[src/rtl/demux32bit1to5_reg.sv]
`default_nettype none
// ============================================================================
//  Module   : demux32bit1to5_reg
//  Purpose  : Registered 1-to-5 demultiplexer. One WIDTH-bit word per cycle
//             is routed by in_sel into one of five holding slots. Each slot
//             keeps its word and raises out_valid[k] until the consumer
//             acknowledges it with out_ack[k]. Selects 5..7 are illegal: the
//             word is accepted, dropped and flagged with a one-cycle sel_err.
//  Ports    : Clk       - rising-edge clock
//             Reset     - synchronous, active-high reset
//             in_data   - word to route
//             in_sel    - destination slot (0..4 legal)
//             in_valid  - in_data / in_sel valid this cycle
//             in_ready  - word accepted this cycle (combinational)
//             out_data  - slot k at [k*WIDTH +: WIDTH], registered
//             out_valid - slot k holds an unacknowledged word
//             out_ack   - consumer of slot k takes the word this cycle
//             sel_err   - one-cycle pulse after an illegal-select transfer
//             err_cnt   - saturating illegal-transfer count
//                         (present only with DEMUX_ERR_CNT_EN defined)
//  Config   : `define DEMUX_ERR_CNT_EN to add err_cnt and its counter.
//  Revision : 1.0 - initial release
// ============================================================================
module demux32bit1to5_reg #(
    parameter int WIDTH = 32
) (
    input  logic               Clk,
    input  logic               Reset,
    input  logic [WIDTH-1:0]   in_data,
    input  logic [2:0]         in_sel,
    input  logic               in_valid,
    output logic               in_ready,
    output logic [5*WIDTH-1:0] out_data,
    output logic [4:0]         out_valid,
    input  logic [4:0]         out_ack,
`ifdef DEMUX_ERR_CNT_EN
    output logic               sel_err,
    output logic [7:0]         err_cnt
`else
    output logic               sel_err
`endif
);

    localparam int          c_num_slots = 5;
    localparam logic [2:0]  c_max_sel   = 3'd4;

    // Per-slot state encoding: the FULL state is exactly out_valid[k].
    typedef enum logic [0:0] {
        S_EMPTY = 1'b0,
        S_FULL  = 1'b1
    } slot_state_t;

    logic                   w_sel_legal;
    logic                   w_in_ready;
    logic                   w_xfer;
    logic                   w_illegal_xfer;
    logic [c_num_slots-1:0] w_slot_ready;
    logic [c_num_slots-1:0] w_load;
    logic                   r_sel_err;

    assign w_sel_legal = (in_sel <= c_max_sel);

    // A slot can take a word when it is empty, or when it is full and its
    // consumer is draining it in this same cycle (no bubble on reload).
    // Illegal selects are always accepted so the producer never stalls on
    // a bad address. in_valid deliberately plays no part here.
    always_comb begin
        w_in_ready = 1'b1;
        case (in_sel)
            3'd0:    w_in_ready = w_slot_ready[0];
            3'd1:    w_in_ready = w_slot_ready[1];
            3'd2:    w_in_ready = w_slot_ready[2];
            3'd3:    w_in_ready = w_slot_ready[3];
            3'd4:    w_in_ready = w_slot_ready[4];
            default: w_in_ready = 1'b1;
        endcase
    end

    assign in_ready       = w_in_ready;
    assign w_xfer         = in_valid & w_in_ready;
    assign w_illegal_xfer = w_xfer & ~w_sel_legal;

    // ------------------------------------------------------------------
    // Five independent slots: each is a two-state FSM plus a data register.
    // ------------------------------------------------------------------
    generate
        for (genvar k = 0; k < c_num_slots; k++) begin : g_slot
            slot_state_t      r_state;
            slot_state_t      w_next;
            logic [WIDTH-1:0] r_data;

            assign w_slot_ready[k] = (r_state == S_EMPTY) | out_ack[k];
            assign w_load[k]       = w_xfer & w_sel_legal & (in_sel == 3'(k));

            always_ff @(posedge Clk) begin
                if (Reset) begin
                    r_state <= S_EMPTY;
                end else begin
                    r_state <= w_next;
                end
            end

            // A load wins over an ack on the same slot: the slot stays FULL
            // and takes the new word.
            always_comb begin
                w_next = r_state;
                case (r_state)
                    S_EMPTY: begin
                        if (w_load[k]) begin
                            w_next = S_FULL;
                        end
                    end
                    S_FULL: begin
                        if (w_load[k]) begin
                            w_next = S_FULL;
                        end else if (out_ack[k]) begin
                            w_next = S_EMPTY;
                        end
                    end
                    default: w_next = S_EMPTY;
                endcase
            end

            // The word stays on out_data after an ack; only a load changes it.
            always_ff @(posedge Clk) begin
                if (Reset) begin
                    r_data <= '0;
                end else if (w_load[k]) begin
                    r_data <= in_data;
                end
            end

            assign out_valid[k]                  = (r_state == S_FULL);
            assign out_data[k*WIDTH +: WIDTH]    = r_data;
        end
    endgenerate

    // ------------------------------------------------------------------
    // Illegal-select reporting. The flag is re-evaluated every cycle, so
    // consecutive illegal transfers keep it high continuously.
    // ------------------------------------------------------------------
    always_ff @(posedge Clk) begin
        if (Reset) begin
            r_sel_err <= 1'b0;
        end else begin
            r_sel_err <= w_illegal_xfer;
        end
    end

    assign sel_err = r_sel_err;

`ifdef DEMUX_ERR_CNT_EN
    logic [7:0] r_err_cnt;

    // Saturates at all-ones so a flood of bad selects never wraps to a
    // misleadingly small value.
    always_ff @(posedge Clk) begin
        if (Reset) begin
            r_err_cnt <= 8'h00;
        end else if (w_illegal_xfer && (r_err_cnt != 8'hFF)) begin
            r_err_cnt <= r_err_cnt + 8'h01;
        end
    end

    assign err_cnt = r_err_cnt;
`endif

endmodule
`default_nettype wire
[config.mk]
export PLATFORM = ihp-sg13g2
export DESIGN_NAME = demux32bit1to5_reg
export DESIGN_NICKNAME = d
export VERILOG_FILES = /design/src/rtl/demux32bit1to5_reg.sv
export SDC_FILE = /design/constraint.sdc
export NUM_CORES = 1
export LEC_CHECK = 0
export ABC_AREA = 1
export ABC_CLOCK_PERIOD_IN_PS = 1400
export BUFFER_PORTS_ARGS = -buffer_cell sg13g2_buf_2
export CAP_MARGIN = 20
export CORE_MARGIN = 20
export CORE_UTILIZATION = 49
export DETAILED_ROUTE_END_ITERATION = 6
export HOLD_SLACK_MARGIN = 0.08
export PLACE_DENSITY_LB_ADDON = 0.08
export SLEW_MARGIN = 20
export SYNTH_ARGS = -nofsm -noshare
export SYNTH_HDL_FRONTEND = slang
export SYNTH_SLANG_ARGS = --single-unit
[constraint.sdc]
create_clock -name Clk -period 1.4 [get_ports Clk]
set_clock_uncertainty 0.15 [all_clocks]
set_input_delay 0.21 -clock Clk [delete_from_list [all_inputs] [get_ports Clk]]
set_output_delay 0.21 -clock Clk [all_outputs]
set_load 0.05 [all_outputs]
**Yosys cells after proc, flatten, opt, wreduce, memory -nomap -nowiden**

Cells that the tools add are included.

- Flip-flop bits (word level): 166
- Output and inout bits: 167
- Logic and storage cells: 57
- Input bits: 43

- $lt $le $gt $ge: 1
- Bitwise logic cells: 19
- Eq/ne operators: 4
- Reductions and logical operators: 1
- Mux-type cells: 21

Operator list:

| operator | number |
|---|---|
| 1-bit 2-to-1 mux | 15 |
| 1-bit one-hot mux with 2 select lines | 5 |
| 1-bit AND | 8 |
| 3-bit by 2-bit == test with 1-bit output, second input constant | 2 |
| 1-bit inverter | 6 |
| 1-bit OR | 5 |
| 1-bit one-hot mux with 5 select lines | 1 |
| 3-bit by 1-bit == test with 1-bit output, second input constant | 1 |
| 3-bit == test, second input constant | 1 |
| 3-bit <= comparator, second input constant | 1 |
| 3-bit zero test | 1 |

**Logic depth before layout (Yosys ltp)**

Gate-level depths: netlist of run 1.

- Depth after elaboration: 8
- Depth in mapped cells: 13
- Gate-level depth less buffers: 11

**Least setup slack after synthesis of run 1**

No wires, ideal clock.

- Path type: input to register
- Start: input port in_sel[0]
- End: register g_slot[0].r_data[28]
- Arrival: 1,209 ps
- Setup time: 131 ps
- Path buffers: 3
- Data required time: 1,119 ps
- Path slack: -90 ps
- Stages: 13
- Cells stage by stage: nor2_2 > buf_8 > nand2_1 > nand2_1 > nor2b_1 > nand2_2 > nand2_2 > nor2b_1 > buf_4 > inv_2 > buf_8 > nor2_1 > nor3_1

- Longest elaborated chain between the ends: 5
- Elaborated cells on any way between the ends: 10
- Those cells by class: order compare (1); eq/ne (4); mux (1); bitwise (3); reduce/logical (1)

Ends and longest elaborated chain:

| item | line | text |
|---|---|---|
| start: declaration | 30 | `input logic [2:0] in_sel,` |
| 3-bit == test (tied with other cells) | 69 | `case (in_sel)` |
| 1-bit one-hot mux with 5 select lines * | 69 |  |
| net in_ready | 32 | `output logic in_ready,` |
| 1-bit AND * | 80 | `assign w_xfer = in_valid & w_in_ready;` |
| 1-bit AND * (2 in series) | 93 | `assign w_load[k] = w_xfer & w_sel_legal & (in_sel == 3'(k));` |
| end signal: assignment | 129 | `r_data <= in_data;` |
| end: declaration | 90 | `logic [WIDTH-1:0] r_data;` |

The timed path passes the listed nets; every way through them passes the cells marked *.
A chain may end at the register's enable or synchronous reset.

**Final worst setup path of run 1**

- Start: register g_slot[1].r_state
- End: output port in_ready

- Longest elaborated chain between the ends: 3

Ends and longest elaborated chain:

| item | line | text |
|---|---|---|
| start: declaration | 88 | `slot_state_t r_state;` |
| start signal: assignment | 99 | `r_state <= w_next;` |
| 1-bit inverter | n/a |  |
| 1-bit OR | 92 | `assign w_slot_ready[k] = (r_state == S_EMPTY) \| out_ack[k];` |
| 1-bit one-hot mux with 5 select lines | 69 |  |
| end: declaration | 32 |  |

Every way passes these cells.

==> metrics.txt, run 1 <==
initial antenna violation count 0; pre-CTS setup slack -206 ps; DRC 0; Worst Path Required 1040 ps; number of synthesized register bits 166; placed instance area 18200 um2; filler cell count 1095; maximum vdd drop 0.0103 V; Total Power 12.8 mW; Comb power frac 0.091; post-synth top area share 0.566; CTS buffer count 49; DR pass1 iterations 4; Net Sw Frac 0.184; Detail Route Antenna Nets 0; Most Crowded Layer GR Metal2; Ys Warns 1; buffers added on ports 209; post-synthesis cell type count 21; CP Max Fanout 2; Worst-Margin Slew 279 ps; first-pass GRT wire length 51900 um; violated checks max-fanout violations, negative setup slack; max cap viols 0; sequential share of power 0.519; largest area contributor in the netlist dfrbpq_1; number of global-route vias before repair 7048; CORE AREA 28400 um2; max-fanout violation count 1; placer congestion estimate 0.563; Synth area leaders dfrbpq_1 (57%), nor2_1 (10%), nor3_2 (6.8%); Critical Path AT 1140 ps; n_taps 0; Via density 5.04; critical-path cell list nand2b_1, nand2_1, nand2_1, nor2b_2, nand2_2, buf_8, buf_16; Die Width 211 um; clk slew on worst S/H paths 30 ps; total wire length 37700 um; final setup margin -98.9 ps; CP Capture Type output pin; Slew Limit Headroom 0.889; RSZ-0062 raised after global routing yes; Metal2 GRT Util 0.254; GRT Metal4 Usage 0; Detailed Route Iter0 Violations 231; slowest stage delay, CP 180 ps; register area share after synthesis 0.566; PD cells 557 nW/um2; fraction of layout cells with a size suffix above 1 0.510; largest net degree at the start of global routing 17; Die Ht 211 um; post-route minimum period 1500 ps; Final Hold Vio Count 0; Ports 210; Synth Instances 848; initial core utilization 0.506; Crit path top cell by count nand2_1; P_int 10.5 mW; Site Rows 44; NetSw 2.36 mW; via count 6981; clock sink count 166; total gr overflow 0; Avg Cell Area, Syn 17.0 um2; latest clock arrival within the worst-skew pair 370 ps; Worst R2R Setup Slack -80 ps; Final #Nets 1425; endpoints failing setup 106; status complete, but fails checks; Clock Power Share 0.390; Sum Neg Setup Slack -2290 ps; Root Buffer buf_8; diode count 0; Tot GR Track Use 0.103; fin cells 1386; Hold Crit Class reg2reg; TritonCTS clock tree built; type of the worst setup path reg2out; clock buffer depth 3; fin. max-slew vios 0; synthesized area 14400 um2; DIE AREA 44600 um2; Tcrit/Tclk final 1.07; Metal3 usage 0.168; f_max 667 MHz; Area Growth Syn to Fin 60.0%; dpl hpwl 27200 um; Crit-path slowest cell dfrbpq_1; leakage power 570 nW; Avg WL per Cell 27.2 um; crit start category flop; H-tree depth 5; placed cells 1274; fin area 23000 um2
-- through the flow --
| step | hold slack [ps] | utilization |
|---|---|---|
| final | 148 | 0.809 |
| after global routing | 161 | 0.809 |
| after CTS | 101 | 0.721 |
| after detailed placement | 152 | 0.641 |
| after global placement | 148 | 0.641 |
| after floorplan | 142 | - |
-- path summary, 6_finish.rpt --
check | startpoint | to | depth (start not counted)
hold / removal | g_slot[2].r_data[2] | g_slot[2].r_data[2] | 2
setup / recovery | g_slot[1].r_state | in_ready | 7
hold reg to reg | g_slot[2].r_data[2] | g_slot[2].r_data[2] | 2
setup reg to reg | g_slot[1].r_state | g_slot[0].r_data[14] | 14
-- cells in the final DEF, fill, tap and decap left out, types with 3 or more instances in the layout --
cell           synthesis  layout
buf_4                  4       5
nor2_1               200      86
nor3_1                70      10
tiehi                  1     166
nor3_2                60     120
nor2_2                62     176
buf_2                 10     217
buf_16                 0      55
nor2b_2                0       7
nand2_2                2      52
buf_1                 27      47
dfrbpq_1             166     164
nand3_1               35      35
nand2_1               69      19
inv_1                 71      75
buf_8                 19      63
inv_2                  3       3
nor2b_1               37      30
dlygate4sd3_1          0      40
inv_16                 0       4
a21oi_1                6       4
-- power by group through the flow --
stage                     logic, mW  registers [mW]  clock network, mW
after floorplan               0.335            6.91                  0
after global placement        0.884            6.70                  0
after detailed placement      0.891            6.70                  0
after CTS                     0.964            6.65               5.01
after global routing           1.24            6.66               5.24
final                          1.16            6.65               4.99
-- cells in the mapped netlist --
master,number
nor2_1,200
dfrbpq_1,166
tiehi,1
nand3_1,35
nand4_1,1
nor3_2,60
nor2b_1,37
buf_2,10
inv_2,3
buf_1,27
buf_8,19
nand2_2,2
nor2_2,62
inv_4,3
nor3_1,70
a21oi_1,6
buf_4,4
nand2b_1,1
inv_1,71
nor4_1,1
nand2_1,69
-- kinds of logic after synthesis --
family	Yosys count	synth area share
AND/OR/NAND/NOR	538	0.344
flip-flops	166	0.566
buffers and inverters	137	0.0858
AO/OA/AOI/OAI	6	0.00379
other	1	0.000505
-- layout make-up --
type | count | area, um2 | share of cell area
clock inverters | 6 | 32.7 | 0.00142
inverters | 77 | 546 | 0.0237
clock buffers | 49 | 1500 | 0.0654
repair buffers | 378 | 5510 | 0.240
multi-input cells | 544 | 6070 | 0.264
flip-flops and latches | 166 | 8140 | 0.354
tie cells | 166 | 1200 | 0.0524
-- state kept, by name, summed over array words and instances, names as in the netlist --
signal,cells
g_slot.r_data,160
g_slot.r_state,5
sel_err,1
-- routing by layer --
layer,vias up,routed length (um)
Metal1,3696,-
Metal2,3180,20900
Metal3,102,16000
Metal4,3,788
Metal5,-,35
-- critical path: cells and delay by family, from the launching register on --
family / cells / cell delay [ps]
buffers and inverters: 2 / 170
DFF: 1 / 180
and+or+nand+nor: 5 / 430
-- repair_timing --
| action | in CTS | in global routing |
|---|---|---|
| cloned | 0 | 0 |
| endpoints found under the setup margin | 95 | 160 |
| hold buffers | 40 | 0 |
| pin swaps | 0 | 78 |
| hold endpoints to repair | 166 | 0 |
| setup buffers | 2 | 16 |
| gates resized for setup | 17 | 329 |
Note: power is estimated with default switching activity, not from simulation.
==> run 2: changes to the inputs <==
Settings changed: ABC_CLOCK_PERIOD_IN_PS 1400 to 1730, CORE_UTILIZATION 49 to 58.
Clock period 1.4 ns to 1.73 ns, I/O delays scaled along.
==> run 2 against run 1 <==
  * The run ends with max-fanout violations unresolved
  * Cell area is 15% lower
  * Final cell count decreased by 2.9%
  * Combinational power decreased by 36%
  * Register-to-register slack better by 270 ps
  * Global-route usage is 1.6 points higher
  * Non-clock buffer count down 40
  * Sequential cell count did not move
  * Sequential share of layout area rose by 6.1 points
  * First-iteration DRC count grew 110%
  * Worst setup slack improved by 160 ps
  * Sequential power decreased by 19%
  * Largest power group unchanged
==> metrics.txt, run 2 (synthesis gave the netlist of run 1 again) <==
status complete, but fails checks; violated checks max-fanout violations; Sum Neg Setup Slack 0 ps (+2290 ps); dpl hpwl 26300 um (-3.3%); fin cells 1346 (-2.9%); DR pass1 iterations 5 (+1); total wire length 35000 um (-7.1%); Site Rows 40 (-9.1%); Final #Nets 1385 (-2.8%); DRC 0 (unchanged); Worst-Margin Slew 273 ps (-6.24 ps); Tcrit/Tclk final 0.964; n_taps 0 (unchanged); max cap viols 0 (unchanged); sequential share of power 0.530 (+0.011); leakage power 410 nW (-28%); Final Hold Vio Count 0 (unchanged); min-delay src Reset; Post-CTS Setup Bufs 0 (-2); TritonCTS clock tree built; placed cells 1252 (-1.7%); placed instance area 17400 um2 (-4.3%); initial antenna violation count 0 (unchanged); NetSw 1.83 mW (-22%); diode count 0 (unchanged); CP Capture Type output pin; wl on Metal2 18800 um (-10%); Ports 210 (unchanged); placer congestion estimate 0.569 (+0.98%); Clock Power Share 0.397 (+0.007); Min Hold Slack 111 ps (-36.3 ps); Comb power frac 0.073 (-0.018); max reg flops 160 (unchanged); CP Max Fanout 2 (unchanged); largest net degree at the start of global routing 17 (unchanged); wire length on Metal3 15200 um (-4.8%); final setup margin 62.7 ps (+162 ps); fin. max-slew vios 0 (unchanged); Worst Path Required 1320 ps (+280 ps); number of global-route vias before repair 7228 (+2.6%); via count 6897 (-1.2%); Reg-to-Reg Start g_slot[4].r_state; Die Ht 197 um (-6.6%); crit start category input pin; Avg WL per Cell 26.0 um (-4.3%); commonest non-fill, non-tap cell in the layout buf_2; H-tree depth 5 (unchanged); Net Sw Frac 0.180 (-0.00380); Largest Register g_slot.r_data; clk slew on worst S/H paths 30 ps (about the same); commonest cells after routing, fill and taps aside buf_2 (230), nor2_1 (200), dfrbpq_1 (166), tiehi (166), inv_1 (77); Slew Limit Headroom 0.891 (+0.00249); Tot GR Track Use 0.119 (+0.0157); Hold Crit Class in2reg; f_max 600 MHz; Detail Route Antenna Nets 0 (unchanged); WL Metal4 991 um (+26%); pre-CTS setup slack -10.3 ps (+195 ps); fraction of layout cells with a size suffix above 1 0.313 (-0.197); endpoints failing setup 0 (-100%); PD cells 517 nW/um2 (-7.1%); fin area 19600 um2 (-15%); Setup crit start out_ack[1]; Critical Path AT 1260 ps (+120 ps); buffers added on ports 209 (unchanged); type of the worst setup path in2out; max-fanout violation count 1 (unchanged); clock sink count 166 (unchanged); maximum vdd drop 0.0117 V (+14%); latest clock arrival within the worst-skew pair 370 ps (about the same); Via density 5.12 (+1.7%); DIE AREA 39000 um2 (-13%); P_int 8.33 mW (-20%); first-pass GRT wire length 52200 um (+0.71%); clock buffer depth 3 (unchanged); CORE AREA 23700 um2 (-16%); Die Width 197 um (-6.6%); Detailed Route Iter0 Violations 485 (+110%); Area Growth Syn to Fin 36.6%; total gr overflow 0 (unchanged); post-route minimum period 1670 ps; Root Buffer buf_8; CTS buffer count 49 (unchanged); initial core utilization 0.606 (+0.0999)
[run 2: layout make-up]
type | instances | area [um2]
Sequential cell | 166 | 8130
Multi-Input combinational cell | 544 | 5010
Fill cell | 891 | 4100
Timing Repair Buffer | 338 | 3310
Clock buffer | 49 | 1500
Tie cell | 166 | 1200
Inverter | 77 | 441
Clock inverter | 6 | 32.7
[run 2: path summary, 6_finish.rpt]
path         depth (start not counted)                   end  slack [ps]
min reg2reg                          2  g_slot[0].r_data[18]         160
max reg2reg                         13  g_slot[2].r_data[11]         190
min                                  3     g_slot[0].r_state         110
max                                  9              in_ready          60
[run 2: power groups by stage]
stage	sequential (mW)	clock [mW]	combinational, mW
floorplan	5.59	0	0.268
global placement	5.42	0	0.666
detailed placement	5.42	0	0.673
CTS	5.38	4.04	0.731
global route	5.39	4.21	0.801
finish	5.38	4.03	0.743
[run 2: metal layers]
| layer | part of all wire | track usage | up-vias |
|---|---|---|---|
| Metal1 | - | - | 3609 |
| Metal2 | 0.54 | 0.307 | 3128 |
| Metal3 | 0.44 | 0.183 | 158 |
| Metal4 | 0.028 | 0 | 2 |
| Metal5 | 0.00011 | 0 | - |
[run 2: repair_timing]
item / 4_1_cts / 5_1_grt
endpoints found under the hold margin: 163 / 0
setup endpoints to repair: 0 / 5
gates resized for setup: 0 / 7
hold buffers: 39 / 0
[run 2: critical path, cell delays in order]
cell,delay [ps]
dlygate4sd3_1,370
buf_2,80
nand2b_1,110
nand2_1,50
nand2_1,60
nor2b_2,60
nand2_2,60
buf_1,90
buf_4,120
[run 2: stage by stage]
step	power [mW]	util
floorplan	5.86	-
CTS	10.2	0.826
finish	10.2	0.827
global route	10.4	0.827
global placement	6.09	0.734
detailed placement	6.10	0.734
==> run 3: changes to the inputs <==
==> constraint.sdc (replaced) <==
create_clock -name Clk -period 1.73 [get_ports Clk]
set_clock_uncertainty 0.15 [all_clocks]
set_input_delay 0.173 -clock Clk [delete_from_list [all_inputs] [get_ports Clk]]
set_output_delay 0.173 -clock Clk [all_outputs]
set_load 0.05 [all_outputs]
==> run 3 against run 2 <==
  * The flow finishes with violations (max-fanout violations, negative setup slack)
  * Sequential power is essentially flat
  * Fmax decreased by 4.0%
  * Power about the same
  * Worst setup slack got worse by 69 ps
  * Critical path depth grew 5
  * Clock-buffer cell count unchanged
  * Register-to-register slack worse by 90 ps
  * Cell area rose by 0.92%
  * Hold slack gained 6.4 ps
  * Die area stayed put
  * First-iteration DRC count down 36%
  * Routed wire length up 2.3%
  * Largest cell class unchanged
  * Largest power group unchanged
==> metrics.txt, run 3 (synthesis gave the netlist of run 1 again) <==
fraction of layout cells with a size suffix above 1 0.312 (-0.000508); Root Buffer buf_8; Worst R2R Setup Slack 100 ps (-90 ps); GRT Metal4 Usage 0 (unchanged); max-fanout violation count 1 (unchanged); TritonCTS clock tree built; total gr overflow 0 (unchanged); number of global-route vias before repair 7186 (-0.58%); first-pass GRT wire length 53000 um (+1.5%); Crit path top cell by count buf_2; Metal2 GRT Util 0.308 (+0.000683); largest net degree at the start of global routing 17 (unchanged); endpoints failing setup 2 (+2); placer congestion estimate 0.563 (-0.97%); largest delay contributor family on the critical path buffers and inverters; Critical Path AT 1820 ps (+560 ps); Metal3 usage 0.188 (+0.00548); maximum vdd drop 0.00904 V (-23%); Detailed Route Iter0 Violations 309 (-36%); DRC 0 (unchanged); Reg-to-Reg Start g_slot[3].r_state; via count 6904 (+0.10%); Ports 210 (unchanged); filler cell count 890 (-0.11%); CP Capture Type flop; Final Hold Vio Count 0 (unchanged); Tot GR Track Use 0.121 (+0.00170); Die Ht 197 um (unchanged); initial core utilization 0.606 (unchanged); crit path to g_slot[2].r_data[20]; final setup margin -6.33 ps (-69.0 ps); DIE AREA 39000 um2 (unchanged); Crit-path slowest cell dlygate4sd3_1; pre-CTS setup slack -42.9 ps (-32.5 ps); commonest cells after routing, fill and taps aside buf_2 (232), nor2_1 (199), dfrbpq_1 (166), tiehi (166), inv_1 (77); crit start category input pin; max reg flops 160 (unchanged); crit path buf inv count 5 (+1); clock buffer depth 3 (unchanged); Site Rows 40 (unchanged); post-route minimum period 1740 ps (+69.0 ps); Largest Register g_slot.r_data; n_taps 0 (unchanged); Via density 5.07 (-1.0%); Reg-to-Reg End g_slot[3].r_data[13]; Tcrit/Tclk final 1.00 (+0.0399); H-tree depth 5 (unchanged); leakage power 399 nW (-2.7%); Worst-Margin Slew 251 ps (-21.7 ps); clock sink count 166 (unchanged); total wire length 35800 um (+2.3%); violated checks max-fanout violations, negative setup slack; Die Width 197 um (unchanged); fin. max-slew vios 0 (unchanged); Area Growth Syn to Fin 37.8%; Total Power 10.2 mW (about the same); DR pass1 iterations 4 (-1); status complete, but fails checks; Worst Path Required 1810 ps (+490 ps); PD cells 513 nW/um2 (-0.86%); CP Max Fanout 7 (+5); type of the worst setup path in2reg; Setup crit start in_sel[1]; CORE AREA 23700 um2 (unchanged); dpl hpwl 26600 um (+1.3%); initial antenna violation count 0 (unchanged); Slew Limit Headroom 0.900 (+0.00864); Detail Route Antenna Nets 0 (unchanged); diode count 0 (unchanged); CTS buffer count 49 (unchanged); buffers added on ports 209 (unchanged); slowest stage delay, CP 370 ps (about the same); critical path depth 14 (+5); worst reg2reg path depth 12 (-1); latest clock arrival within the worst-skew pair 370 ps (about the same); clk slew on worst S/H paths 30 ps (about the same); Final #Nets 1400 (+1.1%); Hold Crit Class in2reg; commonest non-fill, non-tap cell in the layout buf_2; Avg WL per Cell 26.3 um (+1.2%); Most Crowded Layer GR Metal2; max cap viols 0 (unchanged); f_max 576 MHz (-4.0%); critical-path cell list dlygate4sd3_1, buf_2, nor2_2, nand3_1, nand2_1, nor2b_1, nand2_2, nand2_2, nor2_2, buf_2, buf_8, buf_2, nor2_1, nor3_2
run 3: cell type report:
type,count,area [um2],area share
Clock buffer,49,1500,0.0759
Clock inverter,6,32.7,0.00165
Inverter,77,441,0.0223
Multi-Input combinational cell,544,5020,0.253
Sequential cell,166,8130,0.410
Tie cell,166,1200,0.0608
Timing Repair Buffer,353,3480,0.176
run 3: worst register-to-register path, stage delays in order (launching register included):
cell and delay (ps):
dfrbpq_1 190, nor2b_1 170, nor2_1 80, a21oi_1 110, nand2_2 90, nand2_2 90, buf_1 110, nor2_2 50
buf_8 80, inv_4 80, buf_4 170, nor2_2 50, nor3_2 70
run 3: metal layers:
metal / routed length, um / share of wire
Metal2: 19600 / 0.55
Metal3: 15400 / 0.43
Metal4: 896 / 0.025
Metal5: 35 / 0.00098
run 3: metrics by stage:
stage,instances,hold WS (ps),area [um2],TNS (ps),utilization
global route,1361,132,19800,-493,0.835
finish,1361,118,19800,-12.2,0.835
floorplan,1013,120,15600,0,-
detailed placement,1252,155,17400,-483,0.732
global placement,1251,149,17400,0,0.732
CTS,1351,81.8,19600,0,0.827
run 3: how the worst min path moves through the flow:
stage                        start                  end  slack (ps)  cells after the start
4_1_cts                  in_sel[2]  g_slot[4].r_data[6]          80                      6
5_1_grt                  in_sel[2]  g_slot[4].r_data[0]         130                      6
3_5_place_dp   g_slot[0].r_data[0]  g_slot[0].r_data[0]         150                      2
2_1_floorplan            in_sel[2]              sel_err         120                      2
3_3_place_gp   g_slot[1].r_data[8]  g_slot[1].r_data[8]         150                      2
6_report                 in_sel[2]  g_slot[4].r_data[6]         120                      6
run 3: power breakdown:
part | internal, mW | switching (mW) | total [mW]
Sequential | 5.34 | 0.0394 | 5.38
Clock | 2.75 | 1.27 | 4.02
Combinational | 0.242 | 0.516 | 0.758
run 3: repair_timing:
item | 4_1_cts | 5_1_grt
endpoints found under the setup margin | 0 | 113
resized for setup | 0 | 22
hold buffers | 44 | 0
hold endpoints to repair | 166 | 0
setup buffers | 0 | 11
